===== config.mk =====
export PLATFORM = ihp-sg13g2
export DESIGN_NAME = scan_bus_router
export DESIGN_NICKNAME = d
export VERILOG_FILES = /design/src/rtl/scan_bus_pkg.sv /design/src/rtl/scan_bus_decode.sv /design/src/rtl/scan_bus_router.sv
export SDC_FILE = /design/constraint.sdc
export NUM_CORES = 1
export LEC_CHECK = 0
export BUFFER_PORTS_ARGS = -buffer_cell sg13g2_buf_2
export CAP_MARGIN = 20
export CORE_ASPECT_RATIO = 1.75
export CORE_MARGIN = 35
export CORE_UTILIZATION = 30
export DETAILED_ROUTE_END_ITERATION = 8
export MAX_ROUTING_LAYER = Metal4
export PLACE_DENSITY = 0.63
export SYNTH_ARGS = -nofsm -noshare
export SYNTH_HDL_FRONTEND = slang
export SYNTH_SLANG_ARGS = --single-unit

===== constraint.sdc =====
create_clock -name clk -period 2.9 [get_ports clk]
set_clock_uncertainty 0.1 [all_clocks]
set_input_delay 0.58 -clock clk [delete_from_list [all_inputs] [get_ports clk]]
set_output_delay 0.58 -clock clk [all_outputs]
set_load 0.05 [all_outputs]

===== src/rtl/scan_bus_pkg.sv =====
// Shared types for the scan bus router: FSM states, decoded target kinds
// and the address region-select convention.
package scan_bus_pkg;

    typedef enum logic {
        IDLE = 1'b0,
        WAIT = 1'b1
    } state_t;

    typedef enum logic [1:0] {
        SRAM   = 2'd0,
        REG    = 2'd1,
        STATUS = 2'd2,
        ERR    = 2'd3
    } target_kind_t;

    // The address MSB selects register space when set, SRAM when clear.
    localparam logic REGION_REG = 1'b1;

    function automatic logic is_reg_region(input logic msb);
        return (msb == REGION_REG);
    endfunction

endpackage


===== src/rtl/scan_bus_decode.sv =====
// Combinational decode of a scan request into a target kind and a one-hot
// register select.
module scan_bus_decode
    import scan_bus_pkg::*;
#(
    parameter int ADDR_W   = 11,
    parameter int NUM_REGS = 4
) (
    input  logic                ren,
    input  logic                wen,
    input  logic [ADDR_W-1:0]   addr,
    output target_kind_t        kind,
    output logic [NUM_REGS-1:0] reg_sel
);

    localparam int IDX_W = $clog2(NUM_REGS + 1);
    localparam logic [IDX_W-1:0] STATUS_IDX = IDX_W'(NUM_REGS);

    logic [IDX_W-1:0] idx_s;
    logic             unused_addr_s;

    assign idx_s = addr[IDX_W-1:0];
    // Address bits between the SRAM word address and the region bit are don't-care.
    assign unused_addr_s = ^addr;

    // One-hot register select from the low index bits.
    always_comb begin
        reg_sel = {NUM_REGS{1'b0}};
        for (int i = 0; i < NUM_REGS; i++) begin
            reg_sel[i] = (idx_s == IDX_W'(i));
        end
    end

    // Target classification; simultaneous read and write is always illegal.
    always_comb begin
        kind = ERR;
        if (ren && wen) begin
            kind = ERR;
        end else if (!is_reg_region(addr[ADDR_W-1])) begin
            kind = SRAM;
        end else if (idx_s < STATUS_IDX) begin
            kind = REG;
        end else if ((idx_s == STATUS_IDX) && ren) begin
            kind = STATUS;
        end else begin
            kind = ERR;
        end
    end

endmodule


===== src/rtl/scan_bus_router.sv =====
// Registered router from the scan request port to the FFT SRAM, the control
// registers and the status word, with a per-transaction ready timeout.
module scan_bus_router
    import scan_bus_pkg::*;
#(
    parameter int ADDR_W   = 11,
    parameter int DATA_W   = 32,
    parameter int SRAM_AW  = 9,
    parameter int NUM_REGS = 4,
    parameter int TIMEOUT  = 15
) (
    input  logic                       clk,
    input  logic                       rst,
    input  logic                       scan_ren,
    input  logic                       scan_wen,
    input  logic [ADDR_W-1:0]          scan_addr,
    input  logic [DATA_W-1:0]          scan_wdata,
    output logic [DATA_W-1:0]          scan_rdata,
    output logic                       scan_ready,
    output logic                       scan_err,
    output logic                       scan_busy,
    output logic                       sram_ren,
    output logic                       sram_wen,
    output logic [SRAM_AW-1:0]         sram_addr,
    output logic [DATA_W-1:0]          sram_wdata,
    input  logic [DATA_W-1:0]          sram_rdata,
    input  logic                       sram_ready,
    output logic [NUM_REGS-1:0]        reg_ren,
    output logic [NUM_REGS-1:0]        reg_wen,
    output logic [DATA_W-1:0]          reg_wdata,
    input  logic [NUM_REGS*DATA_W-1:0] reg_rdata,
    input  logic [NUM_REGS-1:0]        reg_ready,
    input  logic [DATA_W-1:0]          status_in
);

    localparam int CNT_W = $clog2(TIMEOUT + 1);
    localparam logic [CNT_W-1:0] CNT_TERM = CNT_W'(TIMEOUT);

    state_t              state_r;
    logic [CNT_W-1:0]    cnt_r;
    logic                tgt_sram_r;
    logic                write_r;
    logic [NUM_REGS-1:0] reg_sel_r;

    target_kind_t        kind_s;
    logic [NUM_REGS-1:0] reg_sel_s;
    logic                sel_ready_s;
    logic [DATA_W-1:0]   sel_rdata_s;
    logic [DATA_W-1:0]   reg_rdata_mux_s;

    scan_bus_decode #(
        .ADDR_W   (ADDR_W),
        .NUM_REGS (NUM_REGS)
    ) u_decode (
        .ren     (scan_ren),
        .wen     (scan_wen),
        .addr    (scan_addr),
        .kind    (kind_s),
        .reg_sel (reg_sel_s)
    );

    // Only the captured target's ready and read data are visible to the FSM.
    always_comb begin
        reg_rdata_mux_s = {DATA_W{1'b0}};
        for (int i = 0; i < NUM_REGS; i++) begin
            reg_rdata_mux_s = reg_rdata_mux_s
                            | (reg_rdata[i*DATA_W +: DATA_W] & {DATA_W{reg_sel_r[i]}});
        end
        if (tgt_sram_r) begin
            sel_ready_s = sram_ready;
            sel_rdata_s = sram_rdata;
        end else begin
            sel_ready_s = |(reg_ready & reg_sel_r);
            sel_rdata_s = reg_rdata_mux_s;
        end
    end

    // Request FSM, timeout counter and registered response/strobe outputs.
    always_ff @(posedge clk) begin
        if (rst) begin
            state_r    <= IDLE;
            cnt_r      <= {CNT_W{1'b0}};
            tgt_sram_r <= 1'b0;
            write_r    <= 1'b0;
            reg_sel_r  <= {NUM_REGS{1'b0}};
            scan_rdata <= {DATA_W{1'b0}};
            scan_ready <= 1'b0;
            scan_err   <= 1'b0;
            scan_busy  <= 1'b0;
            sram_ren   <= 1'b0;
            sram_wen   <= 1'b0;
            sram_addr  <= {SRAM_AW{1'b0}};
            sram_wdata <= {DATA_W{1'b0}};
            reg_ren    <= {NUM_REGS{1'b0}};
            reg_wen    <= {NUM_REGS{1'b0}};
            reg_wdata  <= {DATA_W{1'b0}};
        end else begin
            // Strobes and the response pulse are single-cycle by default.
            sram_ren   <= 1'b0;
            sram_wen   <= 1'b0;
            reg_ren    <= {NUM_REGS{1'b0}};
            reg_wen    <= {NUM_REGS{1'b0}};
            scan_ready <= 1'b0;
            case (state_r)
                IDLE: begin
                    if (scan_ren || scan_wen) begin
                        case (kind_s)
                            SRAM: begin
                                state_r    <= WAIT;
                                scan_busy  <= 1'b1;
                                cnt_r      <= {CNT_W{1'b0}};
                                tgt_sram_r <= 1'b1;
                                write_r    <= scan_wen;
                                sram_addr  <= scan_addr[SRAM_AW-1:0];
                                sram_wdata <= scan_wdata;
                                sram_ren   <= scan_ren;
                                sram_wen   <= scan_wen;
                            end
                            REG: begin
                                state_r    <= WAIT;
                                scan_busy  <= 1'b1;
                                cnt_r      <= {CNT_W{1'b0}};
                                tgt_sram_r <= 1'b0;
                                write_r    <= scan_wen;
                                reg_sel_r  <= reg_sel_s;
                                reg_wdata  <= scan_wdata;
                                reg_ren    <= reg_sel_s & {NUM_REGS{scan_ren}};
                                reg_wen    <= reg_sel_s & {NUM_REGS{scan_wen}};
                            end
                            STATUS: begin
                                scan_ready <= 1'b1;
                                scan_rdata <= status_in;
                                scan_err   <= 1'b0;
                            end
                            default: begin
                                scan_ready <= 1'b1;
                                scan_rdata <= {DATA_W{1'b0}};
                                scan_err   <= 1'b1;
                            end
                        endcase
                    end
                end
                WAIT: begin
                    // A ready on the terminal count still completes successfully.
                    if (sel_ready_s) begin
                        state_r    <= IDLE;
                        scan_busy  <= 1'b0;
                        scan_ready <= 1'b1;
                        scan_rdata <= write_r ? {DATA_W{1'b0}} : sel_rdata_s;
                        scan_err   <= 1'b0;
                    end else if (cnt_r == CNT_TERM) begin
                        state_r    <= IDLE;
                        scan_busy  <= 1'b0;
                        scan_ready <= 1'b1;
                        scan_rdata <= {DATA_W{1'b0}};
                        scan_err   <= 1'b1;
                    end else begin
                        cnt_r <= cnt_r + CNT_W'(1);
                    end
                end
                default: begin
                    state_r   <= IDLE;
                    scan_busy <= 1'b0;
                end
            endcase
        end
    end

endmodule


======== After elaboration in Yosys (flattened, before gate mapping) ========
Index checks and enable logic that the tools add are counted.
operators by class
  $add $sub $neg .......................... 1
  $lt $le $gt $ge ......................... 1
  equality and inequality tests ........... 13
  multiplexer cells ....................... 38
  bitwise operators ....................... 14
  reduce and logical (&&, ||, !) cells .... 17
operators with widths
  operator               count
  $mux W32               5
  $and A32 B32 Y32       4
  $pmux W32 S2           2
  $or A32 B32 Y32        3
  $reduce_and A3 Y1      6
  $mux W1                17
  $mux W4                4
  $and A4 B4 Y4          3
  $pmux W1 S2            6
  $reduce_or A4 Y1       3
  $ne A2 B2 Y1 const B   5
  $pmux W4 S2            1
  $eq A3 B2 Y1 const B   2
  $mux W2                3
  $add A4 B1 Y4 const B  1
  $eq A4 B4 Y1 const B   1
  $not A1 Y1             4
  $reduce_and A4 Y1      1
  $eq A3 B1 Y1 const B   1
  $eq A3 B3 Y1 const B   1
  $logic_not A3 Y1       1
  $lt A3 B3 Y1 const B   1
  $ne A3 B1 Y1 const B   1
  $eq A2 B1 Y1 const B   1
  6 further kinds        7
storage, ports and cells
  register bits ........................... 129
  input port bits ......................... 244
  output and inout bits ................... 118
  logic and storage cells ................. 100

======== Depth between registers and ports, before layout ========
  depth in word-level cells ............... 11
  mapped depth ............................ 9
  mapped depth without buffers ............ 5

======== Modules after synthesis ========
Synthesis repeated with hierarchy kept, for this count alone.
unflattened totals
  cell total of the unflattened synthesis .. 780
  area total of the unflattened synthesis .. 12444.9 um^2
by module, submodules not included
  module           instances  cells an instance  area an instance (um^2)  seq. area each (um^2)
  scan_bus_router  1          769                12346.9                  6319.6
  scan_bus_decode  1          11                 98.0                     0.0

======== Worst setup path after synthesis ========
OpenSTA, ideal clock, no wires.
  path kind ............................... input-to-reg
  start point ............................. input port scan_ren
  end point ............................... register sram_addr[1]
  library setup time ...................... 0.128 ns
  arrival ................................. 1.334 ns
  required time ........................... 2.672 ns
  path slack .............................. 1.337 ns
  cell stages on the path ................. 8
  path buffers ............................ 3
  path through ............................ buf_8 -> xor2_1 -> and2_2 -> nor2b_2 -> buf_8 -> buf_16 -> nand2_2 -> a21oi_2
between the ends
  word-level cells in the longest chain between the ends .. 7
  elaborated cells between the ends (all ways) .. 9
  classes of those cells .................. mux (4); reduce/logical (5)
ends and longest elaborated chain
  element                        line                    source
  from (decl)                    scan_bus_router.sv:14   input logic scan_ren,
  $logic_and A1 B1 Y1            scan_bus_decode.sv:43   end else if ((idx_s == STATUS_IDX) && ren) begin
  $mux W1                        scan_bus_decode.sv:43
  $mux W2                        scan_bus_decode.sv:41   end else if (idx_s < STATUS_IDX) begin
  $mux W2                        scan_bus_decode.sv:39   end else if (!is_reg_region(addr[ADDR_W-1])) begin
  $mux W2                        scan_bus_decode.sv:37   if (ren && wen) begin
  $logic_not A2 Y1               scan_bus_router.sv:107  case (kind_s)
  $reduce_and A3 Y1 (no line) *  n/a
  to (signal assigned)           scan_bus_router.sv:92   sram_addr <= {SRAM_AW{1'b0}};
  to (signal assigned)           scan_bus_router.sv:114  sram_addr <= scan_addr[SRAM_AW-1:0];
  to (decl)                      scan_bus_router.sv:24   output logic [SRAM_AW-1:0] sram_addr,
Every way passes the cells marked *; elsewhere a longest branch is shown, timed or not.
A chain may end at the register's enable or synchronous reset.

======== Worst setup path after layout ========
  start point ............................. input port scan_wen
  end point ............................... register reg_wdata[24]
between the ends
  word-level cells in the longest chain between the ends .. 4
  elaborated cells between the ends (all ways) .. 5
  classes of those cells .................. eq/ne (1); mux (1); reduce/logical (3)
ends and longest elaborated chain
  element                        line                    source
  from (decl)                    scan_bus_router.sv:15   input logic scan_wen,
  $logic_and A1 B1 Y1            scan_bus_decode.sv:37
  $mux W2                        scan_bus_decode.sv:37
  $eq A2 B1 Y1                   scan_bus_router.sv:107
  $reduce_and A3 Y1 (no line) *  n/a
  to (signal assigned)           scan_bus_router.sv:96   reg_wdata <= {DATA_W{1'b0}};
  to (signal assigned)           scan_bus_router.sv:126  reg_wdata <= scan_wdata;
  to (decl)                      scan_bus_router.sv:30   output logic [DATA_W-1:0] reg_wdata,
Marks and branches as above.

==> flow_metrics.env <==
export IMPL_ys_warnings_count=1
export IMPL_crit_required_ns=2.95
export IMPL_arrival_ns=1.93
export IMPL_gp_congestion=0.811
export IMPL_first_pass_iters=4
export IMPL_relSlewSlack_pct=89.1
export IMPL_ys_types=34
export IMPL_status="complete, but fails checks"
export IMPL_leakagePower_uw=1.73
export IMPL_synthCells=848
export IMPL_finalHoldViolations=0
export IMPL_ant_nets=0
export IMPL_tap_cells=0
export IMPL_ctsHoldBuffers=0
export IMPL_setup_viol=0
export IMPL_grt_use_total_pct=9.85
export IMPL_drc=0
export IMPL_synth_top_area_share_pct=45.6
export IMPL_totalWireLength_um=45700
export IMPL_via_count=7558
export IMPL_cts_sinks=129
export IMPL_area_growth_pct=43.8
export IMPL_ys_ff_latch=129
export IMPL_finalNonFillerCells=1401
export IMPL_tns_ns=0
export IMPL_violations="fanout limit"
export IMPL_ctsLongestPathBuffers=3
export IMPL_antenna_cells=0
export IMPL_max_freq_mhz=532
export IMPL_drive_gt1_share_pct=40.7
export IMPL_peakVddDrop_mv=5.05
export IMPL_grt_max_degree=17
export IMPL_wl_per_cell_um=32.6
export IMPL_core_area_mm2=0.0454
export IMPL_io_pins=362
export IMPL_die_x_um=233
export IMPL_initial_utilization_pct=30.5
export IMPL_yosys_top_cells_area="dfrbpq_1, nand2_1, a21oi_2"
export IMPL_io_buffer_count=360
export IMPL_cts_buffers=49
export IMPL_syn_cell_area_mm2=0.0139
export IMPL_antenna_found_initial=0
export IMPL_min_period_ns=1.88
export IMPL_synth_seq_area_share_pct=45.6
export IMPL_rsz0062_at_grt="no"
export IMPL_critPathMaxFanout=8
export IMPL_cts_root_buffer="buf_16"
export IMPL_clk_pin_slew_ns=0.02
export IMPL_min_period_over_period_pct=64.8
export IMPL_drv_fanout=1
export IMPL_avgSynthCellArea_um2=16.3
export IMPL_critPathLaunchType="primary input"
export IMPL_powerDensity_mw_per_mm2=319
export IMPL_worstSetupEndpointType="register"
export IMPL_design_die_area_mm2=0.0824
export IMPL_synth_most_common_cell="nand2_1"
export IMPL_ys_top_cells_by_count="nand2_1, dfrbpq_1, a21oi_1, a21oi_2, nand2_2"
export IMPL_tightest_slew_ns=0.273
export IMPL_path_class="primary input to register"
export IMPL_vias_per_cell=5.39
export IMPL_fin_hold_ws_ns=0.196
export IMPL_placed_cells=1351
export IMPL_cts_repair_resized=0
export IMPL_grt_pass1_vias=7984
export IMPL_total_power_uw=6360
export IMPL_synth_top_area_cell="dfrbpq_1"
export IMPL_cts_tree="built"
export IMPL_insertion_delay_ns=0.29
export IMPL_drt_iter0_drc=386
export IMPL_dp_hpwl_um=39300
export IMPL_fp_dieH_um=354
export IMPL_maxCapViolations=0
export IMPL_fp_row_count=74
export IMPL_cts_setup_buffers=0
export IMPL_h_tree_depth=5
export IMPL_holdCritPathClass="register to register"
export IMPL_layout_nets=1646
export IMPL_synth_main_ff_cell="dfrbpq_1"
export IMPL_slew_viol_final=0
export IMPL_grt_overflow_total=0
export IMPL_fin_util_pct=43.9
export IMPL_grt_first_pass_wirelength_um=64300
critical path: stages:
cell and delay (ns):
buf_2 0.10, xor2_1 0.25, and2_2 0.18, and2_1 0.24, buf_1 0.24, buf_2 0.21, nand2_2 0.08, a21oi_2 0.06
cell families (layout without fill, tap and decap cells):
kind of cell	count (synthesis)	count (layout)	synth area share, %
compound gates	262	262	21.8
xor+xnor	1	1	0.105
buf+inv	88	513	7.93
flops	129	129	45.6
other cells	1	129	0.0524
simple gates	367	367	24.5
power breakdown:
part / switching (uW) / internal (uW)
Combinational: 356 / 215
Sequential: 26.6 / 2500
Clock: 814 / 2440
stage by stage:
step           instance area (um2)  worst slack, ns
3_5_place_dp                 17700            0.704
2_1_floorplan                14800             1.34
5_1_grt                      19900            0.881
3_3_place_gp                 17700            0.711
4_1_cts                      19900             1.02
6_report                     19900             1.02
final timing paths:
kind	from	to	slack, ns	cells after the start
worst max-delay path	scan_wen	reg_wdata[24]	1.02	8
worst min-delay path	reg_wdata[15]	reg_wdata[15]	0.20	2
worst max register to register	state_r	reg_wdata[24]	1.14	8
worst min register to register	reg_wdata[15]	reg_wdata[15]	0.20	2
registers in the layout, indices dropped and copies added (netlist names):
name,cells
reg_wdata,32
scan_rdata,32
sram_wdata,32
sram_addr,9
cnt_r,4
reg_ren,4
reg_sel_r,4
reg_wen,4
scan_busy,1
scan_err,1
scan_ready,1
sram_ren,1
sram_wen,1
state_r,1
tgt_sram_r,1
write_r,1
final cells by class:
cell class	instances	area, um2
repair buffers	458	3990
clock inverters	1	5.44
flip-flops and latches	129	6320
clock buffers	49	2220
fillers	2771	25400
tie cells	129	936
inverters	5	27.2
multi-input cells	630	6440
routing by layer:
layer	part of all wire, %	vias to the layer above	global-route usage (%)	routed length [um]
Metal1	-	4014	-	-
Metal2	44	3437	14.9	20200
Metal3	55	107	13.7	25000
Metal4	1.3	0	0	599
Metal5	0	-	-	0
cell usage in the layout, fill, tap and decap left out, types with 3 or more instances in the layout:
master / instances
nor2_2: 3
nand2_1: 147
a21oi_1: 79
nor3_1: 3
nor3_2: 6
nor2b_1: 3
a21o_1: 34
nor2_1: 11
buf_1: 92
buf_16: 49
a22oi_1: 68
nand4_1: 4
nand2b_1: 39
tiehi: 129
nand2_2: 70
nand3b_1: 35
dfrbpq_1: 129
buf_2: 366
o21ai_1: 7
a21oi_2: 72
inv_1: 6
nand3_1: 35
Note: power is estimated with default switching activity, not from simulation.
